==> src/rtl/regfile_wb_arbiter.sv <==
// Write-back arbiter for the 32x32 MIPS register file: round-robin over N_REQ producers
// onto the rd write port, plus the rt port when built with WB_DUAL_PORT_EN defined.
module regfile_wb_arbiter #(
   parameter int N_REQ = 3
) (
   input  logic                clk,
   input  logic                rst,
   input  logic [N_REQ-1:0]    req_valid,
   output logic [N_REQ-1:0]    req_ready,
   input  logic [5*N_REQ-1:0]  req_addr,
   input  logic [32*N_REQ-1:0] req_data,
   input  logic                rt_free,
   input  logic [4:0]          dp_rtc,
   output logic [4:0]          rdc,
   output logic [31:0]         rd,
   output logic [4:0]          rtc,
   output logic [31:0]         rti,
   output logic                rtin,
   output logic [31:0]         pend
);

   localparam logic [2:0] NREQ_V = 3'(N_REQ);

   function automatic logic [31:0] reg_decode(input logic [4:0] addr);
      logic [31:0] mask;
      mask    = 32'd1 << addr;
      mask[0] = 1'b0;
      return mask;
   endfunction

   function automatic logic [1:0] wrap_idx(input logic [2:0] raw);
      logic [2:0] w;
      if (raw >= NREQ_V) begin
         w = raw - NREQ_V;
      end else begin
         w = raw;
      end
      return w[1:0];
   endfunction

   logic [1:0]       ptr_r;
   logic [N_REQ-1:0] elig_s;
   logic [N_REQ-1:0] zero_s;
   logic [N_REQ-1:0] gnt_mask_s;
   logic [1:0]       scan_idx_s;
   logic             rd_gnt_s;
   logic [1:0]       rd_idx_s;
   logic [4:0]       rd_addr_s;
   logic             rt_gnt_s;
   logic [1:0]       rt_idx_s;
   logic             second_s;
   logic             dual_ok_s;
   logic [4:0]       rdc_r;
   logic [31:0]      rd_r;
   logic             rtin_s;
   logic [4:0]       rtc_s;
   logic [31:0]      rti_s;

   // Classify each valid request as a real write or a discardable r0 write
   always_comb begin
      elig_s = '0;
      zero_s = '0;
      for (int i = 0; i < N_REQ; i++) begin
         if (req_addr[5*i +: 5] == 5'd0) begin
            zero_s[i] = req_valid[i];
         end else begin
            elig_s[i] = req_valid[i];
         end
      end
   end

   // Round-robin scan from ptr: first eligible takes rd, the second may take rt
   always_comb begin
      rd_gnt_s   = 1'b0;
      rd_idx_s   = 2'd0;
      rd_addr_s  = 5'd0;
      rt_gnt_s   = 1'b0;
      rt_idx_s   = 2'd0;
      second_s   = 1'b0;
      scan_idx_s = 2'd0;
      for (int k = 0; k < N_REQ; k++) begin
         scan_idx_s = wrap_idx({1'b0, ptr_r} + 3'(k));
         if (elig_s[scan_idx_s] && !rd_gnt_s) begin
            rd_gnt_s  = 1'b1;
            rd_idx_s  = scan_idx_s;
            rd_addr_s = req_addr[5*scan_idx_s +: 5];
         end else if (elig_s[scan_idx_s] && !second_s) begin
            // Only the second eligible requester is considered; a same-address one yields
            second_s = 1'b1;
            rt_gnt_s = dual_ok_s && (req_addr[5*scan_idx_s +: 5] != rd_addr_s);
            rt_idx_s = scan_idx_s;
         end else begin
         end
      end
   end

   // One-hot view of the granted requesters
   always_comb begin
      gnt_mask_s = '0;
      if (rd_gnt_s) begin
         gnt_mask_s[rd_idx_s] = 1'b1;
      end else begin
      end
      if (rt_gnt_s) begin
         gnt_mask_s[rt_idx_s] = 1'b1;
      end else begin
      end
   end

   assign req_ready = rst ? (zero_s | gnt_mask_s) : '0;

   // Round-robin pointer and rd-port output stage
   always_ff @(posedge clk or negedge rst) begin
      if (!rst) begin
         ptr_r <= 2'd0;
         rdc_r <= 5'd0;
         rd_r  <= 32'd0;
      end else if (rd_gnt_s) begin
         ptr_r <= wrap_idx({1'b0, rd_idx_s} + 3'd1);
         rdc_r <= rd_addr_s;
         rd_r  <= req_data[32*rd_idx_s +: 32];
      end else begin
         rdc_r <= 5'd0;
         rd_r  <= 32'd0;
      end
   end

`ifdef WB_DUAL_PORT_EN
   logic        rtin_r;
   logic [4:0]  rtc_r;
   logic [31:0] rti_r;

   assign dual_ok_s = rt_free;

   // rt-port output stage
   always_ff @(posedge clk or negedge rst) begin
      if (!rst) begin
         rtin_r <= 1'b0;
         rtc_r  <= 5'd0;
         rti_r  <= 32'd0;
      end else if (rt_gnt_s) begin
         rtin_r <= 1'b1;
         rtc_r  <= req_addr[5*rt_idx_s +: 5];
         rti_r  <= req_data[32*rt_idx_s +: 32];
      end else begin
         rtin_r <= 1'b0;
         rtc_r  <= 5'd0;
         rti_r  <= 32'd0;
      end
   end

   assign rtin_s = rtin_r;
   assign rtc_s  = rtc_r;
   assign rti_s  = rti_r;
`else
   logic unused_s;

   assign dual_ok_s = 1'b0;
   assign unused_s  = rt_free;
   assign rtin_s    = 1'b0;
   assign rtc_s     = 5'd0;
   assign rti_s     = 32'd0;
`endif

   assign rdc  = rdc_r;
   assign rd   = rd_r;
   assign rtin = rtin_s;
   assign rti  = rti_s;
   assign rtc  = rtin_s ? rtc_s : dp_rtc;
   assign pend = reg_decode(rdc_r) | (rtin_s ? reg_decode(rtc_s) : 32'd0);

endmodule

==> config.mk <==
export PLATFORM = asap7
export DESIGN_NAME = regfile_wb_arbiter
export DESIGN_NICKNAME = d
export VERILOG_FILES = /design/src/rtl/regfile_wb_arbiter.sv
export SDC_FILE = /design/constraint.sdc
export NUM_CORES = 1
export LEC_CHECK = 0
export BUFFER_PORTS_ARGS = -buffer_cell BUFx2_ASAP7_75t_R
export CAP_MARGIN = 20
export CORE_MARGIN = 1
export CORE_UTILIZATION = 44
export CORNER = TC
export CTS_CLUSTER_DIAMETER = 8
export DETAILED_ROUTE_END_ITERATION = 12
export HOLD_SLACK_MARGIN = 12.0
export PLACE_DENSITY = 0.91
export SLEW_MARGIN = 15
export SYNTH_ARGS = -nofsm -noshare
export SYNTH_HDL_FRONTEND = slang
export SYNTH_SLANG_ARGS = --single-unit
==> constraint.sdc <==
# times in ps, capacitances in fF
create_clock -name clk -period 765 [get_ports clk]
set_input_delay 114.75 -clock clk [delete_from_list [all_inputs] [get_ports clk]]
set_output_delay 114.75 -clock clk [all_outputs]
set_load 2 [all_outputs]
* Word level (Yosys, flattened, before mapping)
Cells that the tools add are included.
W data, S select, Z words.
** Storage, ports and cells
- Logic and storage cells :: 67
- Register bits :: 39
- Output and inout port bits :: 110
** Operators by class
- Multiply operators :: 3
- Bitwise operators :: 1
- Order comparisons :: 9
- Reductions and logical operators :: 8
- Shifts and indexed selects :: 5
- Add/subtract/negate cells :: 7
- Muxes and demuxes :: 31
** Operator list (count)
- $shiftx A96 B8 Y32 :: 1
- $shiftx A15 B6 Y5 :: 3
- $mux W32 :: 1
- $shl A1 B5 Y32 const A :: 1
- $mux W5 :: 4
- $logic_not A5 Y1 :: 3
- $mul A3 B2 Y5 const A :: 3
- $mux W2 :: 7
- $mux W1 :: 13
- $lt A2 B3 Y1 const B :: 4
- $ge A3 B2 Y1 const B :: 3
- $sub A2 B2 Y2 const B :: 4
- $add A2 B1 Y3 const B :: 2
- $bmux W1 S2 :: 3
- $mux W3 :: 2
- $add A2 B2 Y3 const B :: 1
- $logic_and A1 B1 Y1 :: 3
- $or A3 B3 Y3 :: 1
- $demux W1 S2 :: 1
- $ge A2 B1 Y1 const B :: 1
- $ge A2 B2 Y1 const B :: 1
- $logic_not A1 Y1 :: 2

* Longest topological paths before layout
Gate-level depths: netlist of run 1.
- Word-level depth :: 18
- Gate-level depth with buffers :: 7

* Least setup slack after synthesis of run 1
OpenSTA, ideal clock, no wires.
- Path kind :: input-to-output
- Start :: in req_addr[11]
- End :: out req_ready[0]
- Cell stages on the path :: 7
- Arrival :: 335.7 ps
- Setup slack :: 314.5 ps
- Path buffers :: 2
- Path through :: OR5x1 > BUFx3 > AO32x1 > AO221x2 > BUFx6f > AND3x1 > OA21x2
** On the way
- Word-level cells in the longest chain between the ends :: 18
** Ends and longest elaborated chain
- start: declaration :: RTL line 10 : input logic [5*N_REQ-1:0] req_addr,
- $logic_not A5 Y1 * :: RTL line 64 : if (req_addr[5*i +: 5] == 5'd0) begin
- $mux W1 * :: RTL line 64
- $bmux W1 S2
- $mux W1
- $mux W1 :: RTL line 83 : if (elig_s[scan_idx_s] && !rd_gnt_s) begin
- $logic_not A1 Y1 :: RTL line 83
- $logic_and A1 B1 Y1 :: RTL line 83
- $mux W1 :: RTL line 83
- [2 not listed]
- $mux W2 :: RTL line 83
- $lt A2 B3 Y1 (not written as such) or $ge A2 B1 Y1 (tied branches) :: RTL line 101 : gnt_mask_s[rd_idx_s] = 1'b1;
- $logic_and A1 B1 Y1 (not written as such) :: RTL line 101
- $mux W1 (not written as such) :: RTL line 101
- $demux W1 S2 :: RTL line 101
- $mux W3 * :: RTL line 100 : if (rd_gnt_s) begin
- $or A3 B3 Y3 * :: RTL line 110 : assign req_ready = rst ? (zero_s | gnt_mask_s) : '0;
- $mux W3 * :: RTL line 110
- end: declaration :: RTL line 9 : output logic [N_REQ-1:0] req_ready,
Every way passes the cells marked *; elsewhere a longest branch is shown, timed or not. The select of a mux whose other input is x is not followed.

* Worst setup path in the final report of run 1
- Start :: reg ptr_r[0]
- End :: out req_ready[0]
** On the way
- Word-level cells in the longest chain between the ends :: 18
** Ends and longest elaborated chain
- start: declaration :: RTL line 41 : logic [1:0] ptr_r;
- start signal: assignment :: RTL line 119 : ptr_r <= wrap_idx({1'b0, rd_idx_s} + 3'd1);
- parallel branches: the longest is 15 deep, another holds $add A2 B1 Y3
- $mux W3 * :: RTL line 100
- $or A3 B3 Y3 * :: RTL line 110
- $mux W3 * :: RTL line 110
Every way passes the cells marked *. The select of a mux whose other input is x is not followed.

==> results.yml, run 1 <==
worst_setup_path:
  path_common_cell: "OA21x2"
  path_delay_family: "buffers and inverters"
  path_class: "flop to output pin"
  cp-end-kind: "output pin"
  critPathSlowestCell: "DFFASRHQNx1"
  crit_fanout: 33
  arrival_ps: 468
  worstPathRequired_ps: 650
  path_cells: "INVx1, OA21x2, AO221x1, BUFx3, AND3x1, OA21x2, BUFx2"
  cpPeakStageDelay_ps: 132
  crit_buf_inv: 3
  startpoint_type: "flop"
clocking:
  cts_made_buffers: 5
  cts_tree: "done"
  clkSinkCount: 39
  cts_buffer_depth: 2
  cts_setup_buffers: 0
  cts.clk_slew.worst_paths_ps: 38
  cts_resized: 0
  insertion_delay_ps: 55
  htreeDepth: 2
  clock-root-buffer: "BUFx2"
  postCtsHoldBufs: 0
global_routing:
  use_m2_pct: 20.7
  grt-ovfl-total: 0
  grt.total_usage_pct: 10.0
  grt_pass1_wl_um: 2020
  grt_pass1_vias: 4372
  grtUsagem3_pct: 18.9
  busiest_layer: "M2"
  grt_max_degree: 44
  m4_usage_pct: 3.47
logic_synthesis:
  syn_avg_cell_area_um2: 0.120
  async_flop_share_pct: 100
  synthFlopType: "DFFASRHQNx1"
  synth_commonest_cells: "70 x BUFx2, 48 x AND3x1, 43 x INVx1"
  yosysWarnings: 1
  synth_area_leader_cell: "DFFASRHQNx1"
  netlist.area_leader.share_pct: 31.0
  ys_seq_elements: 39
  post-synth-top-count-cell: "BUFx2"
  synth_cells: 396
  yosys-top-cells-area: "DFFASRHQNx1 31%, AO221x1 13%, BUFx2 11%"
  netlist_area_um2: 47.7
  ys_seq_area_share_pct: 31.0
  yosysUniqueCellTypes: 27
floorplan:
  io_pins: 232
  dieArea_um2: 154
  start_util_pct: 44.8
  fp.coreArea_um2: 106
  die-height_um: 12.4
  rows: 38
  die_w_um: 12.4
placed_design:
  place_inst: 658
  place.gp.congestion: 0.587
  io_buffers: 186
  dp_hpwl_um: 1050
  place_ws_ps: 201
cells_and_area:
  fillCellCount: 565
  antennaDiodeCount: 0
  layout-drive-gt1-share_pct: 47.6
  stdcell_count: 666
  syn2layout_area_growth_pct: 29.8
  nNetsFinal: 711
detailed_routing:
  drt_drc_violations_left: 0
  num_vias: 4635
  routed_wl_um: 1340
  vias_per_cell: 6.96
  ant_nets: 0
  drt_iter0_markers: 169
  drtPass1Iterations: 4
  wl_per_cell_um: 2.01
sta:
  worst_slew_pin_slew_ps: 225
  fin_crit_sh_pct: 76.2
  rsz0062_at_grt: "no"
  finalMaxSlewViolations: 0
  layout_min_cycle_time_ps: 583
  finClkSkew_ps: 5.21
  fmax_ghz: 1.71
  setup_tns_ps: 0
  hold_viol_final: 0
  final-setup-viol-count: 0
  slew_headroom_pct: 29.6
  fin_ws_ps: 182
worst_hold_path:
  hold_path.class: "primary input to flop"
outcome:
  outcome: "finished clean"
power:
  max-vdd-ir-drop_v: 0.00144
  p_leak_nw: 42.8
  power_per_cell_area_mw_per_mm2: 3690
run:
  cap_violations: 0
[through the flow]
| stage | instance area (µm²) | hold WS [ps] | util (%) | power (mW) |
|---|---|---|---|---|
| 2_1_floorplan | 50.8 | 91.0 | - | 0.166 |
| 4_1_cts | 61.9 | 79.7 | 58.2 | 0.228 |
| 5_1_grt | 61.9 | 76.5 | 58.2 | 0.237 |
| 3_5_place_dp | 61.1 | 96.7 | 57.5 | 0.195 |
| 3_3_place_gp | 61.1 | 95.3 | 57.5 | 0.193 |
| 6_report | 61.9 | 81.5 | 58.2 | 0.228 |
[cells in the final DEF (no fill, tap or decap), types with 3 or more instances in the layout]
cell type,netlist,layout
AND2x2,38,38
AND3x1,48,48
AND4x1,6,6
AO21x1,17,17
AO221x1,42,42
AO32x1,5,5
AOI22x1,3,3
BUFx2,70,191
BUFx3,1,4
DFFASRHQNx1,39,39
INVx1,43,43
NAND2x1,7,7
NOR2x1,16,16
OA211x2,34,34
OA21x2,5,5
OR2x2,3,3
OR3x1,4,4
OR5x1,3,3
TIEHIx1,1,39
TIELOx1,1,34
[sequential cells by signal, indices dropped and copies added (netlist names)]
name	flops
rd	32
rdc	5
ptr_r	2
[report_power, final]
group | switching, mW | internal, mW | leakage (nW)
combinational | 0.0584 | 0.0582 | 35.1
sequential | 0.0108 | 0.0660 | 6.83
clock | 0.0212 | 0.0135 | 0.853
total | 0.0904 | 0.138 | 42.8
[cells by family after synthesis]
group / after synthesis / share of synthesized area (%)
AND/OR/NAND/NOR: 125 / 23.3
AO/OA/AOI/OAI: 111 / 29.2
flip-flops: 39 / 31.0
other: 2 / 0.183
buffers and inverters: 118 / 16.1
adder cells (fa/ha/maj): 1 / 0.275
[per-layer routing]
layer	up-vias	routed length, µm	share of wire [%]
M1	1704	-	-
M2	2277	378	28
M3	497	578	43
M4	151	224	17
M5	6	157	12
M6	0	0	0
M7	-	0	0
[layout make-up]
class	count	area, µm²	share of cell area (%)
Multi-Input combinational cell	237	25.2	40.6
Sequential cell	39	14.8	23.9
Timing Repair Buffer	190	13.9	22.5
Tie cell	73	3.19	5.16
Tap cell	76	2.22	3.58
Inverter	43	1.88	3.04
Clock buffer	6	0.569	0.919
Clock inverter	2	0.175	0.283
[worst paths after layout]
path | start | end | slack, ps | cells past startpoint
worst max register to register | ptr_r[0] | rd[29] | 337 | 6
min in group asynchronous | rst | rd[22] | 88 | 1
max in group asynchronous | rst | rd[7] | 637 | 1
worst max-delay path | ptr_r[0] | req_ready[0] | 182 | 7
worst min register to register | ptr_r[1] | ptr_r[1] | 96 | 1
worst min-delay path | req_addr[10] | rdc[0] | 81 | 2
Power figures use the tool's default switching activity.
==> run 2, diff against run 1 <==
==> constraint.sdc (replaced) <==
# times in ps, capacitances in fF
create_clock -name clk -period 580 [get_ports clk]
set_input_delay 87 -clock clk [delete_from_list [all_inputs] [get_ports clk]]
set_output_delay 87 -clock clk [all_outputs]
set_load 2 [all_outputs]
==> results.yml, run 2 (synthesis gave the netlist of run 1 again) <==
outcome:
  outcome: "finished clean"
power:
  clkPwrFrac_pct: 14.0
  power_per_cell_area_mw_per_mm2: 4790
  p_sw_share_pct: 40.9
  power_mw: 0.298
  p_seq_share_pct: 34.1
  comb_power_share_pct: 52.0
  p_int_mw: 0.176
  p_leak_nw: 42.8
  max-vdd-ir-drop_v: 0.00174
  p_switching_mw: 0.122
cells_and_area:
  final_cell_mix: "191 x BUFx2, 48 x AND3x1, 43 x INVx1, 42 x AO221x1"
  nNetsFinal: 713
  final_core_util_pct: 58.4
  syn2layout_area_growth_pct: 30.4
  layout-drive-gt1-share_pct: 47.8
  largest_register_ffs: 32
  antennaDiodeCount: 0
  final_common_cell: "BUFx2"
clocking:
  postCtsHoldBufs: 0
  cts_resized: 0
  clkSinkCount: 39
  cts.clk_slew.worst_paths_ps: 44
  htreeDepth: 2
  cts_tree: "done"
  cts_setup_buffers: 0
  cts_buffer_depth: 2
  insertion_delay_ps: 55
  clock-root-buffer: "BUFx2"
  cts_made_buffers: 5
detailed_routing:
  vias_per_cell: 7.01
  ant_nets: 0
  drt_iter0_markers: 168
  wl_per_cell_um: 2.01
  routed_wl_um: 1350
  drtPass1Iterations: 4
  num_vias: 4685
  drt_drc_violations_left: 0
global_routing:
  grt.total_usage_pct: 10.1
  grt_pass1_wl_um: 2040
  grt_max_degree: 43
  grt-ovfl-total: 0
  grt_pass1_vias: 4429
placed_design:
  dp_hpwl_um: 1070
  place.gp.congestion: 0.581
  io_buffers: 186
floorplan:
  rows: 38
  die_w_um: 12.4
  io_pins: 232
  start_util_pct: 44.8
  die-height_um: 12.4
  dieArea_um2: 154
  fp.coreArea_um2: 106
sta:
  fmax_ghz: 1.92
  rsz0062_at_grt: "no"
  hold_viol_final: 0
  finClkSkew_ps: 4.92
  final-setup-viol-count: 0
  setup_tns_ps: 0
  layout_min_cycle_time_ps: 520
  worst_slew_pin_slew_ps: 194
  finalMaxSlewViolations: 0
  slew_headroom_pct: 39.5
  fin_crit_sh_pct: 89.7
worst_setup_path:
  path_common_cell: "OA21x2"
  cp-end-kind: "output pin"
  path_delay_family: "flip-flops"
  path_cells: "INVx1, OA21x2, AO221x1, AND3x1, OA21x2, BUFx2"
  path_class: "flop to output pin"
  arrival_ps: 433
  startpoint_type: "flop"
  cpPeakStageDelay_ps: 132
  worstPathRequired_ps: 493
  crit_fanout: 22
  crit_buf_inv: 2
  critPathSlowestCell: "DFFASRHQNx1"
worst_hold_path:
  hold_path.class: "primary input to flop"
run:
  cap_violations: 0
run 2: cell types whose count changed in the layout (fill, tap and decap cells not counted), sizes merged:
| cell | previous run | this run |
|---|---|---|
| CKINVDC | 0 | 1 |
| BUF | 196 | 197 |
run 2: final cells by class:
cell class | instances | area (µm²)
inverters | 43 | 1.88
fillers | 579 | 44.2
clock buffers | 5 | 0.365
multi-input cells | 237 | 25.2
flip-flops and latches | 39 | 14.8
well taps | 76 | 2.22
clock inverters | 3 | 0.481
repair buffers | 192 | 14.1
tie cells | 73 | 3.19
run 2: worst reg2reg max path, stage delays in order, from the launching register on:
cell,delay [ps]
DFFASRHQNx1,132
INVx1,92
OA21x2,51
AOI221x1,22
BUFx3,45
AO221x1,52
OA211x2,27
run 2: metrics by stage:
step                      hold WS, ps  std cells  area (µm²)  worst slack, ps
after floorplan                  65.8        467        50.8              185
after global placement           95.0        660        61.3              108
after detailed placement         96.9        660        61.3              106
after CTS                        52.3        668        62.2             65.1
after global routing             49.2        668        62.2             44.9
final                            52.2        668        62.2             59.7
run 2: path summary, 6_finish.rpt:
kind | start | endpoint | slack (ps) | depth (start not counted)
max in group asynchronous | rst | rdc[2] | 474 | 1
worst max register to register | ptr_r[0] | rd[13] | 144 | 6
worst min-delay path | req_data[66] | rd[2] | 52 | 2
worst max-delay path | ptr_r[0] | req_ready[0] | 60 | 6
worst min register to register | ptr_r[1] | ptr_r[1] | 96 | 1
min in group asynchronous | rst | rd[5] | 54 | 1
run 2: power by group through the flow:
stage	Sequential (mW)	Combinational, mW	Clock (mW)
global placement	0.103	0.151	0
global route	0.102	0.161	0.0446
floorplan	0.0955	0.124	0
detailed placement	0.104	0.154	0
CTS	0.101	0.154	0.0421
finish	0.101	0.155	0.0416
run 2: routing by layer:
metal  wire length, µm  GRT usage, %
M5                 135          5.66
M4                 219          3.84
M2                 381          20.5
M3                 609          19.8
M6                   0        0.0825
M7                   0             0
==> run 3, diff against run 2 <==
--- a/config.mk
+++ b/config.mk
@@ -7,13 +7,14 @@
 export LEC_CHECK = 0
 export BUFFER_PORTS_ARGS = -buffer_cell BUFx2_ASAP7_75t_R
 export CAP_MARGIN = 20
+export CORE_ASPECT_RATIO = 0.7
 export CORE_MARGIN = 1
 export CORE_UTILIZATION = 44
 export CORNER = TC
 export CTS_CLUSTER_DIAMETER = 8
 export DETAILED_ROUTE_END_ITERATION = 12
 export HOLD_SLACK_MARGIN = 12.0
-export PLACE_DENSITY = 0.91
+export PLACE_DENSITY = 0.85
 export SLEW_MARGIN = 15
 export SYNTH_ARGS = -nofsm -noshare
 export SYNTH_HDL_FRONTEND = slang
==> results.yml, run 3 (synthesis gave the netlist of run 1 again) <==
power:
  p_leak_nw: 43.4
  p_switching_mw: 0.119
  clkPwrFrac_pct: 17.8
  p_int_mw: 0.194
  power_per_cell_area_mw_per_mm2: 5060
  p_sw_share_pct: 38.0
  p_seq_share_pct: 32.5
  comb_power_share_pct: 49.7
  max-vdd-ir-drop_v: 0.00143
detailed_routing:
  num_vias: 4660
  drt_iter0_markers: 195
  ant_nets: 0
  vias_per_cell: 7.11
  drtPass1Iterations: 4
  routed_wl_um: 1380
  wl_per_cell_um: 2.11
  drt_drc_violations_left: 0
worst_setup_path:
  startpoint_type: "flop"
  arrival_ps: 411
  worstPathRequired_ps: 493
  path_cells: "INVx1, AO221x2, AND3x1, OA21x2, BUFx2"
  crit_start: "ptr_r[1]"
  critPathSlowestCell: "DFFASRHQNx1"
  path_class: "flop to output pin"
  crit_fanout: 34
  cpPeakStageDelay_ps: 102
  cp-end-kind: "output pin"
  r2r_start: "ptr_r[0]"
sta:
  worst_slew_pin_slew_ps: 187
  slew_headroom_pct: 41.7
  fin_crit_sh_pct: 85.8
  setup_tns_ps: 0
  holdWs_ps: 56.5
  rsz0062_at_grt: "no"
  layout_min_cycle_time_ps: 498
  hold_viol_final: 0
  finalMaxSlewViolations: 0
  final-setup-viol-count: 0
  fmax_ghz: 2.01
  finClkSkew_ps: 4.04
cells_and_area:
  largest_register_ffs: 32
  stdcell_count: 655
  final_common_cell: "BUFx2"
  antennaDiodeCount: 0
  seq_area_um2: 14.8
  fillCellCount: 576
  multiInputGateArea_um2: 25.2
  layout-drive-gt1-share_pct: 47.9
  nNetsFinal: 714
  final_cell_mix: "186 x BUFx2, 48 x AND3x1, 43 x INVx1, 42 x AO221x1"
  final_core_util_pct: 59.9
  syn2layout_area_growth_pct: 29.9
floorplan:
  fp.coreArea_um2: 104
  die-height_um: 10.7
  dieArea_um2: 155
  io_pins: 232
  die_w_um: 14.4
  start_util_pct: 46.1
  rows: 31
clocking:
  cts_resized: 0
  clock-root-buffer: "BUFx4"
  htreeDepth: 2
  cts.clk_slew.worst_paths_ps: 24
  postCtsHoldBufs: 0
  insertion_delay_ps: 56
  cts_tree: "done"
  clkSinkCount: 39
  cts_made_buffers: 5
  cts_buffer_depth: 2
  cts_setup_buffers: 0
global_routing:
  grt_max_degree: 43
  grt.total_usage_pct: 10.5
  grt_pass1_vias: 4319
  grt-ovfl-total: 0
  grt_pass1_wl_um: 2110
placed_design:
  dp_hpwl_um: 1090
  io_buffers: 186
  place_inst: 647
  place.gp.congestion: 0.573
worst_hold_path:
  hold_path.class: "primary input to flop"
  min-delay-start: "req_addr[6]"
run:
  cap_violations: 0
outcome:
  outcome: "finished clean"
run 3: power by group through the flow:
| stage | Combinational (mW) | Clock, mW | Sequential [mW] |
|---|---|---|---|
| floorplan | 0.124 | 0 | 0.0955 |
| global placement | 0.153 | 0 | 0.103 |
| detailed placement | 0.155 | 0 | 0.104 |
| CTS | 0.156 | 0.0561 | 0.102 |
| global route | 0.163 | 0.0589 | 0.103 |
| finish | 0.156 | 0.0557 | 0.102 |
run 3: layer usage:
metal | global-route usage (%) | share of wire [%] | up-vias | wire length (µm)
M7 | 0 | 0 | - | 0
M6 | 0.0817 | 0 | 0 | 0
M5 | 5.24 | 9.3 | 4 | 129
M4 | 3.01 | 14 | 145 | 194
M3 | 19.6 | 43 | 494 | 598
M2 | 23.5 | 33 | 2307 | 457
M1 | - | - | 1710 | -
run 3: final cells by class:
cell class | count | area share, %
clock buffer | 7 | 1.44
sequential | 39 | 23.9
timing repair buffer | 193 | 22.9
multi-input combinational | 237 | 40.6
inverter | 43 | 3.04
tie | 73 | 5.15
clock inverter | 1 | 0.118
tap | 62 | 2.92
run 3: stage by stage:
step / setup WS (ps) / cell area, µm² / power [mW]
floorplan: 185 / 50.8 / 0.219
global placement: 107 / 61.0 / 0.256
detailed placement: 104 / 61.0 / 0.259
CTS: 84.2 / 62.0 / 0.313
global route: 69.4 / 62.0 / 0.325
finish: 82.4 / 62.0 / 0.313
run 3: worst max-delay path, delay by kind of cell (launching register included):
family / cells / cell delay, ps
buffers and inverters: 2 / 92
AND/OR/NAND/NOR: 1 / 44
AO/OA/AOI/OAI: 2 / 111
flip-flops: 1 / 102
run 3: path summary, 6_finish.rpt:
kind,to,slack (ps),cells after the start
max,req_ready[0],82,5
min,rdc[1],56,2
max in group asynchronous,rd[4],479,1
min reg2reg,ptr_r[1],95,1
min in group asynchronous,rd[13],59,1
max reg2reg,rd[28],201,6
